<file path="src/rtl/controlador_divisor.sv">
// controlador_divisor: run-time controller for a programmable divided clock.
// Starts and stops clk_out/tick cleanly and swaps divide ratios only at
// full-period (falling) boundaries so clk_out never glitches.
// Optional build macro: CTRL_DIV_STATUS_EN adds the 16-bit 'periods' counter.
module controlador_divisor #(
  parameter int unsigned WIDTH       = 8,
  parameter int unsigned DEFAULT_DIV = 3
) (
  input  logic             clk,
  input  logic             rst,
  input  logic             enable,
  input  logic             cfg_valid,
  input  logic [WIDTH-1:0] cfg_div,
  output logic             cfg_ready,
  output logic             cfg_err,
  output logic             clk_out,
  output logic             tick,
`ifdef CTRL_DIV_STATUS_EN
  output logic [15:0]      periods,
`endif
  output logic             busy
);

  typedef enum logic [1:0] {StIdle, StRun, StPend} state_e;

  localparam logic [WIDTH-1:0] One    = WIDTH'(1);
  localparam logic [WIDTH-1:0] DivRst = WIDTH'(DEFAULT_DIV);

  state_e           state_q, state_d;
  logic [WIDTH-1:0] count_q, count_d;
  logic [WIDTH-1:0] div_q;
  logic [WIDTH-1:0] pend_q, pend_d;
  logic             clk_out_q, clk_out_d;
  logic             tick_q, tick_d;
  logic             err_q, err_d;

  logic             xfer, xfer_ok;
  logic             terminal, fall;
  logic             div_load;
  logic [WIDTH-1:0] div_src;

  assign cfg_ready = (state_q != StPend);
  assign busy      = (state_q != StIdle);
  assign clk_out   = clk_out_q;
  assign tick      = tick_q;
  assign cfg_err   = err_q;

  assign xfer     = cfg_valid && cfg_ready;
  assign xfer_ok  = xfer && (cfg_div != '0);
  // >= rather than == so a count left larger than a newly shortened ratio still wraps
  assign terminal = (count_q >= (div_q - One));
  assign fall     = terminal && clk_out_q;

  // Next-state, counter, toggle and ratio-load decisions
  always_comb begin
    state_d   = state_q;
    count_d   = count_q;
    pend_d    = pend_q;
    clk_out_d = clk_out_q;
    tick_d    = 1'b0;
    err_d     = xfer && (cfg_div == '0);
    div_load  = 1'b0;
    div_src   = cfg_div;

    unique case (state_q)
      StIdle: begin
        count_d   = '0;
        clk_out_d = 1'b0;
        if (xfer_ok) begin
          div_load = 1'b1;
          div_src  = cfg_div;
        end
        if (enable) state_d = StRun;
      end
      StRun, StPend: begin
        if (terminal) begin
          count_d   = '0;
          clk_out_d = ~clk_out_q;
          tick_d    = 1'b1;
        end else begin
          count_d = count_q + One;
        end

        // A transfer in RUN always parks in pending, even on a terminal edge
        if (state_q == StRun && xfer_ok) begin
          pend_d  = cfg_div;
          state_d = StPend;
        end

        if (fall) begin
          if (state_q == StPend) begin
            div_load = 1'b1;
            div_src  = pend_q;
            state_d  = StRun;
          end
          if (!enable) begin
            state_d = StIdle;
            // Stopping anyway, so a ratio arriving on the stop edge loads as in IDLE
            if (state_q == StRun && xfer_ok) begin
              div_load = 1'b1;
              div_src  = cfg_div;
            end
          end
        end
      end
      default: state_d = StIdle;
    endcase
  end

  // State, counter and output registers
  always_ff @(posedge clk or posedge rst) begin
    if (rst) begin
      state_q   <= StIdle;
      count_q   <= '0;
      pend_q    <= '0;
      clk_out_q <= 1'b0;
      tick_q    <= 1'b0;
      err_q     <= 1'b0;
    end else begin
      state_q   <= state_d;
      count_q   <= count_d;
      pend_q    <= pend_d;
      clk_out_q <= clk_out_d;
      tick_q    <= tick_d;
      err_q     <= err_d;
    end
  end

  // Active divide ratio, updated only on legal loads
  always_ff @(posedge clk or posedge rst) begin
    if (rst) begin
      div_q <= DivRst;
    end else if (div_load) begin
      div_q <= div_src;
    end
  end

`ifdef CTRL_DIV_STATUS_EN
  logic [15:0] periods_q;

  assign periods = periods_q;

  // Completed full periods since the last ratio load, saturating
  always_ff @(posedge clk or posedge rst) begin
    if (rst) begin
      periods_q <= '0;
    end else if (div_load) begin
      periods_q <= '0;
    end else if (fall && (periods_q != 16'hFFFF)) begin
      periods_q <= periods_q + 16'd1;
    end
  end
`endif

endmodule

</file>
<file path="config.mk">
export PLATFORM = ihp-sg13g2
export DESIGN_NAME = controlador_divisor
export DESIGN_NICKNAME = d
export VERILOG_FILES = /design/src/rtl/controlador_divisor.sv
export SDC_FILE = /design/constraint.sdc
export NUM_CORES = 1
export LEC_CHECK = 0
export ABC_AREA = 1
export ABC_CLOCK_PERIOD_IN_PS = 2800
export BUFFER_PORTS_ARGS = -buffer_cell sg13g2_buf_2
export CAP_MARGIN = 20
export CORE_MARGIN = 24
export CORE_UTILIZATION = 50
export CTS_CLUSTER_SIZE = 5
export DETAILED_ROUTE_END_ITERATION = 8
export PLACE_DENSITY = 0.81
export RECOVER_POWER = 100
export SYNTH_ARGS = -nofsm -noshare
export SYNTH_HDL_FRONTEND = slang
export SYNTH_SLANG_ARGS = --single-unit
</file>
<file path="constraint.sdc">
create_clock -name clk -period 2.8 [get_ports clk]
set_input_delay 0.14 -clock clk [delete_from_list [all_inputs] [get_ports clk]]
set_output_delay 0.14 -clock clk [all_outputs]
set_load 0.03 [all_outputs]
</file>
## After elaboration in Yosys (flattened, before gate mapping)

Index checks and enable logic that the tools add are counted.

- Memories kept: 0
- Output and inout bits: 5
- Bits in writable memories: 0
- Register bits: 29
- Bits in latches: 0
- Memory bits (read-only): 0

- Shift operators: 0
- $lt $le $gt $ge: 1
- Add/subtract/negate cells: 2
- Divide/modulo/power cells: 0
- Muxes and demuxes: 23
- $mul: 0
- Reductions and logical operators: 13
- Equal/unequal tests: 5
- Bitwise operators: 1

Operator list:

| kind | number |
|---|---|
| 8-bit 2-to-1 mux | 6 |
| 8-bit case mux with 2 select lines | 1 |
| 2-bit 2-to-1 mux | 5 |
| 8-bit by 1-bit adder with 8-bit output, second input constant | 1 |
| 8-bit >= comparator | 1 |
| 8-bit zero test | 1 |
| 1-bit 2-to-1 mux | 8 |
| 8-bit nonzero test | 1 |
| 8-bit by 1-bit subtractor with 8-bit output, second input constant | 1 |
| 2-bit != test, second input constant | 3 |
| 1-bit logical AND | 5 |
| 1-bit case mux with 2 select lines | 2 |
| 2-bit case mux with 2 select lines | 1 |
| 2-bit AND reduction | 2 |
| 2-bit nonzero test | 2 |
| 2-bit by 1-bit == test with 1-bit output, second input constant | 1 |
| 2-bit == test, second input constant | 1 |
| 2-bit zero test | 1 |
| 2-bit OR reduction | 1 |
| 1-bit NOT | 1 |

## Depth between registers and ports, before layout

Gate-level depths: netlist of run 1.

- Depth after elaboration: 9
- Gate-level depth with buffers: 17
- Gate-level depth less buffers: 17

## Worst setup path before layout of run 1

Ideal clock, no wire load.

- Path type: register to register
- Start point: register div_q[1]
- End point: register div_q[0]
- Arrival time: 1.286 ns
- Cell stages (with the launch flop): 16
- Period minus slack after synthesis: 1.406 ns
- Setup time: 0.120 ns
- Buffers on the path: 0
- Required time: 2.680 ns
- Setup slack: 1.394 ns
- Cell sequence: dfrbpq_1 > nand2_2 > nor3_2 > nand3_1 > nand2_1 > nand2_2 > a21oi_2 > nand2_2 > nand2_2 > nand2_2 > nand2_2 > nor2b_2 > nor2b_2 > nand2_2 > nand2_1 > nand2_1

- Longest elaborated chain between the ends: 5
- Elaborated cells on any way between the ends: 7
- Those cells by class: add/sub: 1; order compare: 1; mux: 4; reduce/logical: 1

RTL lines:

| element | RTL line | source |
|---|---|---|
| from (decl) | 31 | `logic [WIDTH-1:0] div_q;` |
| from (signal assigned) | 132 | `div_q <= DivRst;` |
| from (signal assigned) | 134 | `div_q <= div_src;` |
| 8-bit by 1-bit subtractor with 8-bit output (*) | 51 | `assign terminal = (count_q >= (div_q - One));` |
| 8-bit >= comparator (*) | 51 |  |
| 1-bit logical AND (*) | 52 | `assign fall = terminal && clk_out_q;` |
| 1-bit 2-to-1 mux / 8-bit 2-to-1 mux (equally long branches) | 90 | `if (fall) begin` |
| 1-bit case mux with 2 select lines / 8-bit 2-to-1 mux (equally long branches) | n/a |  |

Every way passes the cells marked *; elsewhere a longest branch is shown, timed or not.
A chain may end at the register's enable or synchronous reset.

## Worst setup path in the final report of run 1

- Start point: register div_q[1]
- End point: register div_q[4]

The elaborated chain is that of the path after synthesis.

==> flow_summary.rst, run 1 <==
.. list-table::
   :header-rows: 1

   * - Metric
     - Value
   * - Number of post-CTS setup repair buffers
     - 0
   * - Critical R2R Capture
     - div_q[4]
   * - Aggregate global-route resource usage
     - between 4 and 5%
   * - Status
     - completed
   * - Slew at the pin closest to its max-slew limit
     - between 300 and 400 ps
   * - Total standard cell area after synthesis
     - roughly 3000 sq um
   * - Vias per cell
     - approximately 5.8
   * - Cell Area, Placed
     - approximately 3200 sq um
   * - RSZ-0062 raised after global routing
     - false
   * - Worst reg-to-reg path cell count
     - 14
   * - CTS root buffer
     - sg13g2_buf_4
   * - Setup Total Neg Slack
     - 0 ps
   * - Worst flop-to-flop path startpoint
     - div_q[1]
   * - Final clock period utilization by the worst path
     - about 70%
   * - CTS tree
     - done
   * - Mean post-synth cell area
     - 13.31 sq um
   * - Cell area after layout
     - around 3300 sq um
   * - Clock buffer depth
     - 2
   * - Number of stages on the worst hold path
     - 3
   * - Post-route DRC
     - 0
   * - Kind of launch point of the worst setup path
     - flip-flop
   * - Number of routed nets with antenna violations
     - 0
   * - Worst Hold Class
     - in2reg
   * - Number of antenna violations at the first check in global routing
     - 0
   * - Timing-limited maximum frequency
     - a little over 500 MHz
   * - Hold buffers post-CTS
     - 0
   * - H-tree depth
     - 3
   * - Clk Latency, worst-skew pair
     - ~220 ps
   * - Via count of the first global-routing pass
     - 1497
   * - Number of library cell types mapped by synthesis
     - 19
   * - Setup Crit Path Kind
     - reg2reg
   * - Count of non-filler cells in the finished layout
     - approximately 260
   * - Final estimated routing congestion in global placement
     - approximately 0.46
   * - Die footprint
     - roughly 16000 sq um
   * - Final Routed Wirelength
     - just over 5 mm
   * - Minimum clock period after layout
     - roughly 1900 ps
   * - Gates resized, CTS repair
     - 0
   * - Maximum capacitance violations
     - 0
   * - Biggest area contributors in the synthesized netlist
     - sg13g2_dfrbpq_1 (47%), sg13g2_nand2_1 (14%), sg13g2_nor2_1 (7.7%)
   * - Synthesis warning total
     - 1
   * - Synthesized net count
     - 238
   * - Number of iterations in the first detailed-routing pass
     - 4
   * - Placeable core region
     - between 5000 and 6000 sq um
   * - Detailed-route wire length per cell
     - between 15 and 20 um
   * - Commonest non-fill, non-tap cells in the layout
     - sg13g2_nand2_1 (62), sg13g2_nor2_1 (33), sg13g2_inv_1 (32)
   * - Total number of placement rows
     - 19
   * - Clock slew at the register clock pins of the worst setup and hold paths
     - approximately 40 ps
   * - Top cell type by total area after synthesis
     - sg13g2_dfrbpq_1
   * - Sinks on Clock Net
     - 29
   * - Leakage
     - approximately 150 nW
   * - Largest vdd supply drop
     - approximately 0.0035 V
   * - Highest net fanout along the worst path
     - 8
   * - Seq cells post-synth
     - 29
   * - Hold-critical path endpoint
     - cfg_err
   * - Sequential fraction of the synthesis area
     - between 40 and 50%
   * - Final layout net count
     - 272
   * - Max-slew violation count
     - 0
   * - Rel. slew slack
     - between 80% and 90%
   * - Antenna diodes
     - 0
   * - First-pass GRT wire length
     - roughly 8.5 mm
   * - Chip width
     - roughly 130 um
   * - Iter 0 DRT Violations
     - roughly 120
   * - Layout cell share with drive strength beyond 1
     - 12.26%
   * - Final standard cell utilization of the core
     - roughly three fifths
   * - Die height
     - between 100 and 150 um
   * - Routed vias
     - between 1500 and 2000
   * - Sum of internal, switching and leakage power
     - between 1 and 1.5 mW
   * - Number of hold violations in the final report
     - 0
   * - Number of top-level pins
     - 17
   * - Syn Inst Count
     - roughly 230
   * - Startpoint of the tightest hold check path
     - cfg_valid
   * - Number of placed instances with taps included
     - about 250
   * - Setup skew after layout
     - approximately 3.5 ps
   * - Number of clock buffers inserted by TritonCTS
     - 9
   * - Total overflow reported by the global router
     - 0
   * - Synth-to-layout area growth
     - 10.37%
   * - Most common cell after layout, fill and taps aside
     - sg13g2_nand2_1
   * - Share of Yosys cell area claimed by the top area cell type
     - between 40% and 50%
   * - Maximum number of pins on one net before global-route repair
     - 9
   * - Cell area power density
     - ~440 nW/um^2
   * - Detailed Place HPWL
     - 3.976 mm
   * - Max-fanout violation count
     - 0
   * - Finish-stage setup viols
     - 0
   * - Sort of element at the end of the critical path
     - flip-flop
   * - Required time of the critical path
     - 2900 ps
   * - PortBufs
     - 16
   * - Crit path DAT
     - 2040 ps
   * - Register-to-register path setup slack
     - between 800 and 900 ps
   * - Count of inserted tapcells
     - 0
   * - Initial core utilization
     - between 50% and 60%
-- power breakdown --
part,total [mW],internal [mW],switching [mW]
logic,0.407,0.150,0.257
clock network,0.218,0.120,0.0974
registers,0.839,0.765,0.0738
total,1.46,1.04,0.428
-- registers in the layout (all words and copies together), names as in the netlist --
register,cells
cfg_err,1
clk_out,1
count_q,8
div_q,8
pend_q,8
state_q,2
tick,1
-- per-layer routing --
metal	track usage, %	vias up	routed length, um
Metal4	0	2	197
Metal1	-	811	-
Metal5	0	-	25
Metal3	8.054	37	2253
Metal2	11.83	655	2572
-- critical path, stage by stage (launching register included) --
cell             delay, ps
sg13g2_dfrbpq_1        220
sg13g2_nand2_1         150
sg13g2_nor3_1          210
sg13g2_nand4_1         160
sg13g2_xnor2_1         140
sg13g2_a21oi_1          80
sg13g2_nand2_1          80
sg13g2_nand2_1          80
sg13g2_buf_1           160
sg13g2_nand3_1         200
sg13g2_buf_1           150
sg13g2_nand2_1          50
sg13g2_nand2_1          50
sg13g2_nand2_1          50
sg13g2_nand2_1          50
-- kinds of logic (layout without fill, tap and decap cells) --
kind of cell    count (synthesis)  in the layout  synth area share [%]
compound gates                 17             17                 5.308
xor+xnor                        2              2                0.9650
buf+inv                        33             68                 6.212
flops                          29             29                 47.23
simple gates                  145            145                 40.29
-- how the worst max path moves through the flow --
stage | start | endpoint | slack [ps] | cells past startpoint
2_1_floorplan | div_q[1] | div_q[0] | 1390 | 15
3_3_place_gp | div_q[2] | div_q[4] | 1140 | 18
3_5_place_dp | div_q[1] | div_q[4] | 1060 | 14
4_1_cts | div_q[1] | div_q[4] | 1040 | 14
5_1_grt | div_q[1] | div_q[4] | 620 | 15
6_report | div_q[1] | div_q[4] | 870 | 14
-- Yosys cell counts --
library cell     number
sg13g2_nand3_1       16
sg13g2_nor2b_2        2
sg13g2_nand2b_1       1
sg13g2_a21oi_2        1
sg13g2_xnor2_1        2
sg13g2_nor3_1         7
sg13g2_inv_1         29
sg13g2_dfrbpq_1      29
sg13g2_nand2_1       59
sg13g2_nor2_2         2
sg13g2_nor3_2         1
sg13g2_o21ai_1        8
sg13g2_nand2_2       10
sg13g2_nor2_1        32
sg13g2_buf_1          4
sg13g2_nand4_1       11
sg13g2_a21oi_1        8
sg13g2_nor2b_1        3
sg13g2_nand2b_2       1
-- through the flow --
step                setup slack, ps  hold WS, ps
finish                        868.0        94.23
global route                  615.1        80.38
floorplan                      1394        246.6
CTS                            1037        87.05
global placement               1139        282.9
detailed placement             1057        282.1
-- final cells by class --
class / instances / area [sq um]
clock buffers: 9 / 130.6
clock inverters: 3 / 16.33
inverters: 29 / 157.9
repair buffers: 27 / 215.9
flip-flops and latches: 29 / 1421
fillers: 317 / 2230
multi-input cells: 164 / 1379
Power figures use the tool's default switching activity.
==> inputs of run 2 (changes only) <==
--- a/config.mk
+++ b/config.mk
@@ -6,7 +6,7 @@
 export NUM_CORES = 1
 export LEC_CHECK = 0
 export ABC_AREA = 1
-export ABC_CLOCK_PERIOD_IN_PS = 2800
+export ABC_CLOCK_PERIOD_IN_PS = 2000
 export BUFFER_PORTS_ARGS = -buffer_cell sg13g2_buf_2
 export CAP_MARGIN = 20
 export CORE_MARGIN = 24
==> constraint.sdc (replaced) <==
create_clock -name clk -period 2 [get_ports clk]
set_input_delay 0.1 -clock clk [delete_from_list [all_inputs] [get_ports clk]]
set_output_delay 0.1 -clock clk [all_outputs]
set_load 0.03 [all_outputs]
==> flow_summary.rst, run 2 (synthesis gave the netlist of run 1 again) <==
.. list-table::
   :header-rows: 1

   * - Metric
     - Value
   * - Iter 0 DRT Violations
     - 128 (was 116)
   * - Commonest non-fill, non-tap cells in the layout
     - sg13g2_nand2_1 (61), sg13g2_nor2_1 (33), sg13g2_inv_1 (32) (was sg13g2_nand2_1 (62), sg13g2_nor2_1 (33), sg13g2_inv_1 (32))
   * - Timing-limited maximum frequency
     - 574.9 MHz (was 517.6 MHz)
   * - First-pass GRT wire length
     - 8.568 mm (was 8.488 mm)
   * - Required time of the critical path
     - 2100 ps (was 2900 ps)
   * - Chip width
     - 125.6 um (unchanged)
   * - Highest net fanout along the worst path
     - 8 (unchanged)
   * - Clock buffer depth
     - 2 (unchanged)
   * - Rel. slew slack
     - 87.74% (was 87.89%)
   * - RSZ-0062 raised after global routing
     - false (unchanged)
   * - Post-route DRC
     - 0 (unchanged)
   * - Setup skew after layout
     - 3.064 ps (was 3.512 ps)
   * - Synth-to-layout area growth
     - 10.74% (was 10.37%)
   * - Cell area power density
     - 618.2 nW/um^2 (was 440.8 nW/um^2)
   * - Crit path DAT
     - 1840 ps (was 2040 ps)
   * - Final estimated routing congestion in global placement
     - 0.4673 (was 0.4607)
   * - Layout cell share with drive strength beyond 1
     - 13.03% (was 12.26%)
   * - Via count of the first global-routing pass
     - 1546 (was 1497)
   * - Largest vdd supply drop
     - 0.006220 V (was 0.003537 V)
   * - Count of non-filler cells in the finished layout
     - 261 (unchanged)
   * - Setup Crit Path Kind
     - reg2reg (unchanged)
   * - Most common cell on crit path
     - sg13g2_nand2_1 (unchanged)
   * - Status
     - completed (unchanged)
   * - Number of top-level pins
     - 17 (unchanged)
   * - Final standard cell utilization of the core
     - 60.02% (was 59.82%)
   * - Final Routed Wirelength
     - 5.021 mm (was 5.049 mm)
   * - Number of hold violations in the final report
     - 0 (unchanged)
   * - Slowest-stage cell, CP
     - sg13g2_dfrbpq_1 (unchanged)
   * - Pre-CTS WS
     - 328.3 ps (was 1057 ps)
   * - Max-fanout violation count
     - 0 (unchanged)
   * - Minimum clock period after layout
     - 1739 ps (was 1932 ps)
   * - Minimum setup slack in the final design
     - 260.6 ps (was 868.0 ps)
   * - Die footprint
     - 15770 sq um (unchanged)
   * - Setup Total Neg Slack
     - 0 ps (unchanged)
   * - Maximum number of pins on one net before global-route repair
     - 9 (unchanged)
   * - Sum of internal, switching and leakage power
     - 2.059 mW (was 1.464 mW)
   * - Placeable core region
     - 5550 sq um (unchanged)
   * - Detailed-route wire length per cell
     - 19.24 um (was 19.34 um)
   * - Sinks on Clock Net
     - 29 (unchanged)
   * - Number of placed instances with taps included
     - 249 (unchanged)
   * - Number of post-CTS setup repair buffers
     - 0 (unchanged)
   * - Number of iterations in the first detailed-routing pass
     - 4 (unchanged)
   * - PortBufs
     - 16 (unchanged)
   * - Cell area after layout
     - 3331 sq um (was 3320 sq um)
   * - Leakage
     - 150.7 nW (was 151.3 nW)
   * - Total overflow reported by the global router
     - 0 (unchanged)
   * - Detailed Place HPWL
     - 3.931 mm (was 3.976 mm)
   * - Largest registers ranked by flip-flop count
     - count_q: 8 flops, div_q: 8 flops, pend_q: 8 flops (unchanged)
   * - Antenna diodes
     - 0 (unchanged)
   * - Worst path cell trace
     - nand2_2 > nor3_2 > nand3_1 > nand2_1 > nand2_1 > nor2_1 > a21oi_1 > nand2_1 > nand2_2 > buf_1 > nand3_1 > buf_1 > nor2b_1 > nor2_1 > nand2_1 > nand2_1 (was nand2_1 > nor3_1 > nand4_1 > xnor2_1 > a21oi_1 > nand2_1 > nand2_1 > buf_1 > nand3_1 > buf_1 > nand2_1 > nand2_1 > nand2_1 > nand2_1)
   * - Number of routed nets with antenna violations
     - 0 (unchanged)
   * - Sort of element at the end of the critical path
     - flip-flop (unchanged)
   * - Clock slew at the register clock pins of the worst setup and hold paths
     - 40 ps (about the same)
   * - H-tree depth
     - 3 (unchanged)
   * - Final layout net count
     - 272 (unchanged)
   * - Critical path's largest stage delay
     - 240 ps (was 220 ps)
   * - Max-slew violation count
     - 0 (unchanged)
   * - Worst Hold Class
     - in2reg (unchanged)
   * - Finish-stage setup viols
     - 0 (unchanged)
   * - Aggregate global-route resource usage
     - 4.867% (unchanged)
   * - Number of clock buffers inserted by TritonCTS
     - 9 (unchanged)
   * - Hold buffers post-CTS
     - 0 (unchanged)
   * - Maximum capacitance violations
     - 0 (unchanged)
   * - Cell Area, Placed
     - 3204 sq um (unchanged)
   * - Die height
     - 125.6 um (unchanged)
   * - Most common cell after layout, fill and taps aside
     - sg13g2_nand2_1 (unchanged)
   * - CTS root buffer
     - sg13g2_buf_4 (unchanged)
   * - Vias per cell
     - 5.663 (was 5.766)
   * - Slew at the pin closest to its max-slew limit
     - 307.5 ps (was 303.6 ps)
   * - Gates resized, CTS repair
     - 0 (unchanged)
   * - Count of inserted tapcells
     - 0 (unchanged)
   * - Total number of placement rows
     - 19 (unchanged)
   * - Kind of launch point of the worst setup path
     - flip-flop (unchanged)
   * - Routed vias
     - 1478 (was 1505)
   * - Initial core utilization
     - 54.20% (unchanged)
   * - CTS tree
     - done (unchanged)
   * - Clk Latency, worst-skew pair
     - 220 ps (about the same)
   * - Final clock period utilization by the worst path
     - 86.97% (was 69.00%)
   * - Worst Hold Margin
     - 61.40 ps (was 94.23 ps)
   * - Number of antenna violations at the first check in global routing
     - 0 (unchanged)
-- run 2: cell types whose count changed in the layout (fill, tap and decap cells not counted) --
cell and change:
sg13g2_nand2_2 +1, sg13g2_nor3_1 -1, sg13g2_nand2_1 -1, sg13g2_nor3_2 +1
-- run 2: area by class of cell --
class                      instances  area (sq um)
fill                             313          2219
sequential                        29          1421
multi-input combinational        164          1390
timing repair buffer              27         215.9
inverter                          29         157.9
clock buffer                       9         130.6
clock inverter                     3         16.33
-- run 2: worst max-delay path: cells and delay by family (launching register included) --
family / cells / cell delay, ps
and+or+nand+nor: 13 / 1060
buffers and inverters: 2 / 290
AOI/OAI and AO/OA: 1 / 50
DFF: 1 / 240
-- run 2: path summary, 6_finish.rpt --
kind / slack, ps / end / cells past startpoint / from
worst max-delay path: 260 / div_q[0] / 16 / div_q[1]
worst max register to register: 260 / div_q[0] / 16 / div_q[1]
worst min-delay path: 60 / cfg_err / 3 / cfg_valid
min in group asynchronous: 240 / div_q[3] / 2 / rst
worst min register to register: 290 / pend_q[4] / 2 / pend_q[4]
max in group asynchronous: 1460 / count_q[5] / 3 / rst
-- run 2: routing by layer --
layer / share of wire (%) / routed length, um / track usage, % / up-vias
Metal5: 0.30 / 15 / 0 / -
Metal4: 2.4 / 121 / 0 / 2
Metal3: 43 / 2176 / 7.738 / 29
Metal2: 54 / 2707 / 12.24 / 633
Metal1: - / - / - / 814
-- run 2: power breakdown --
part	switching, mW	internal, mW
Sequential	0.104	1.07
Combinational	0.363	0.211
Clock	0.142	0.169
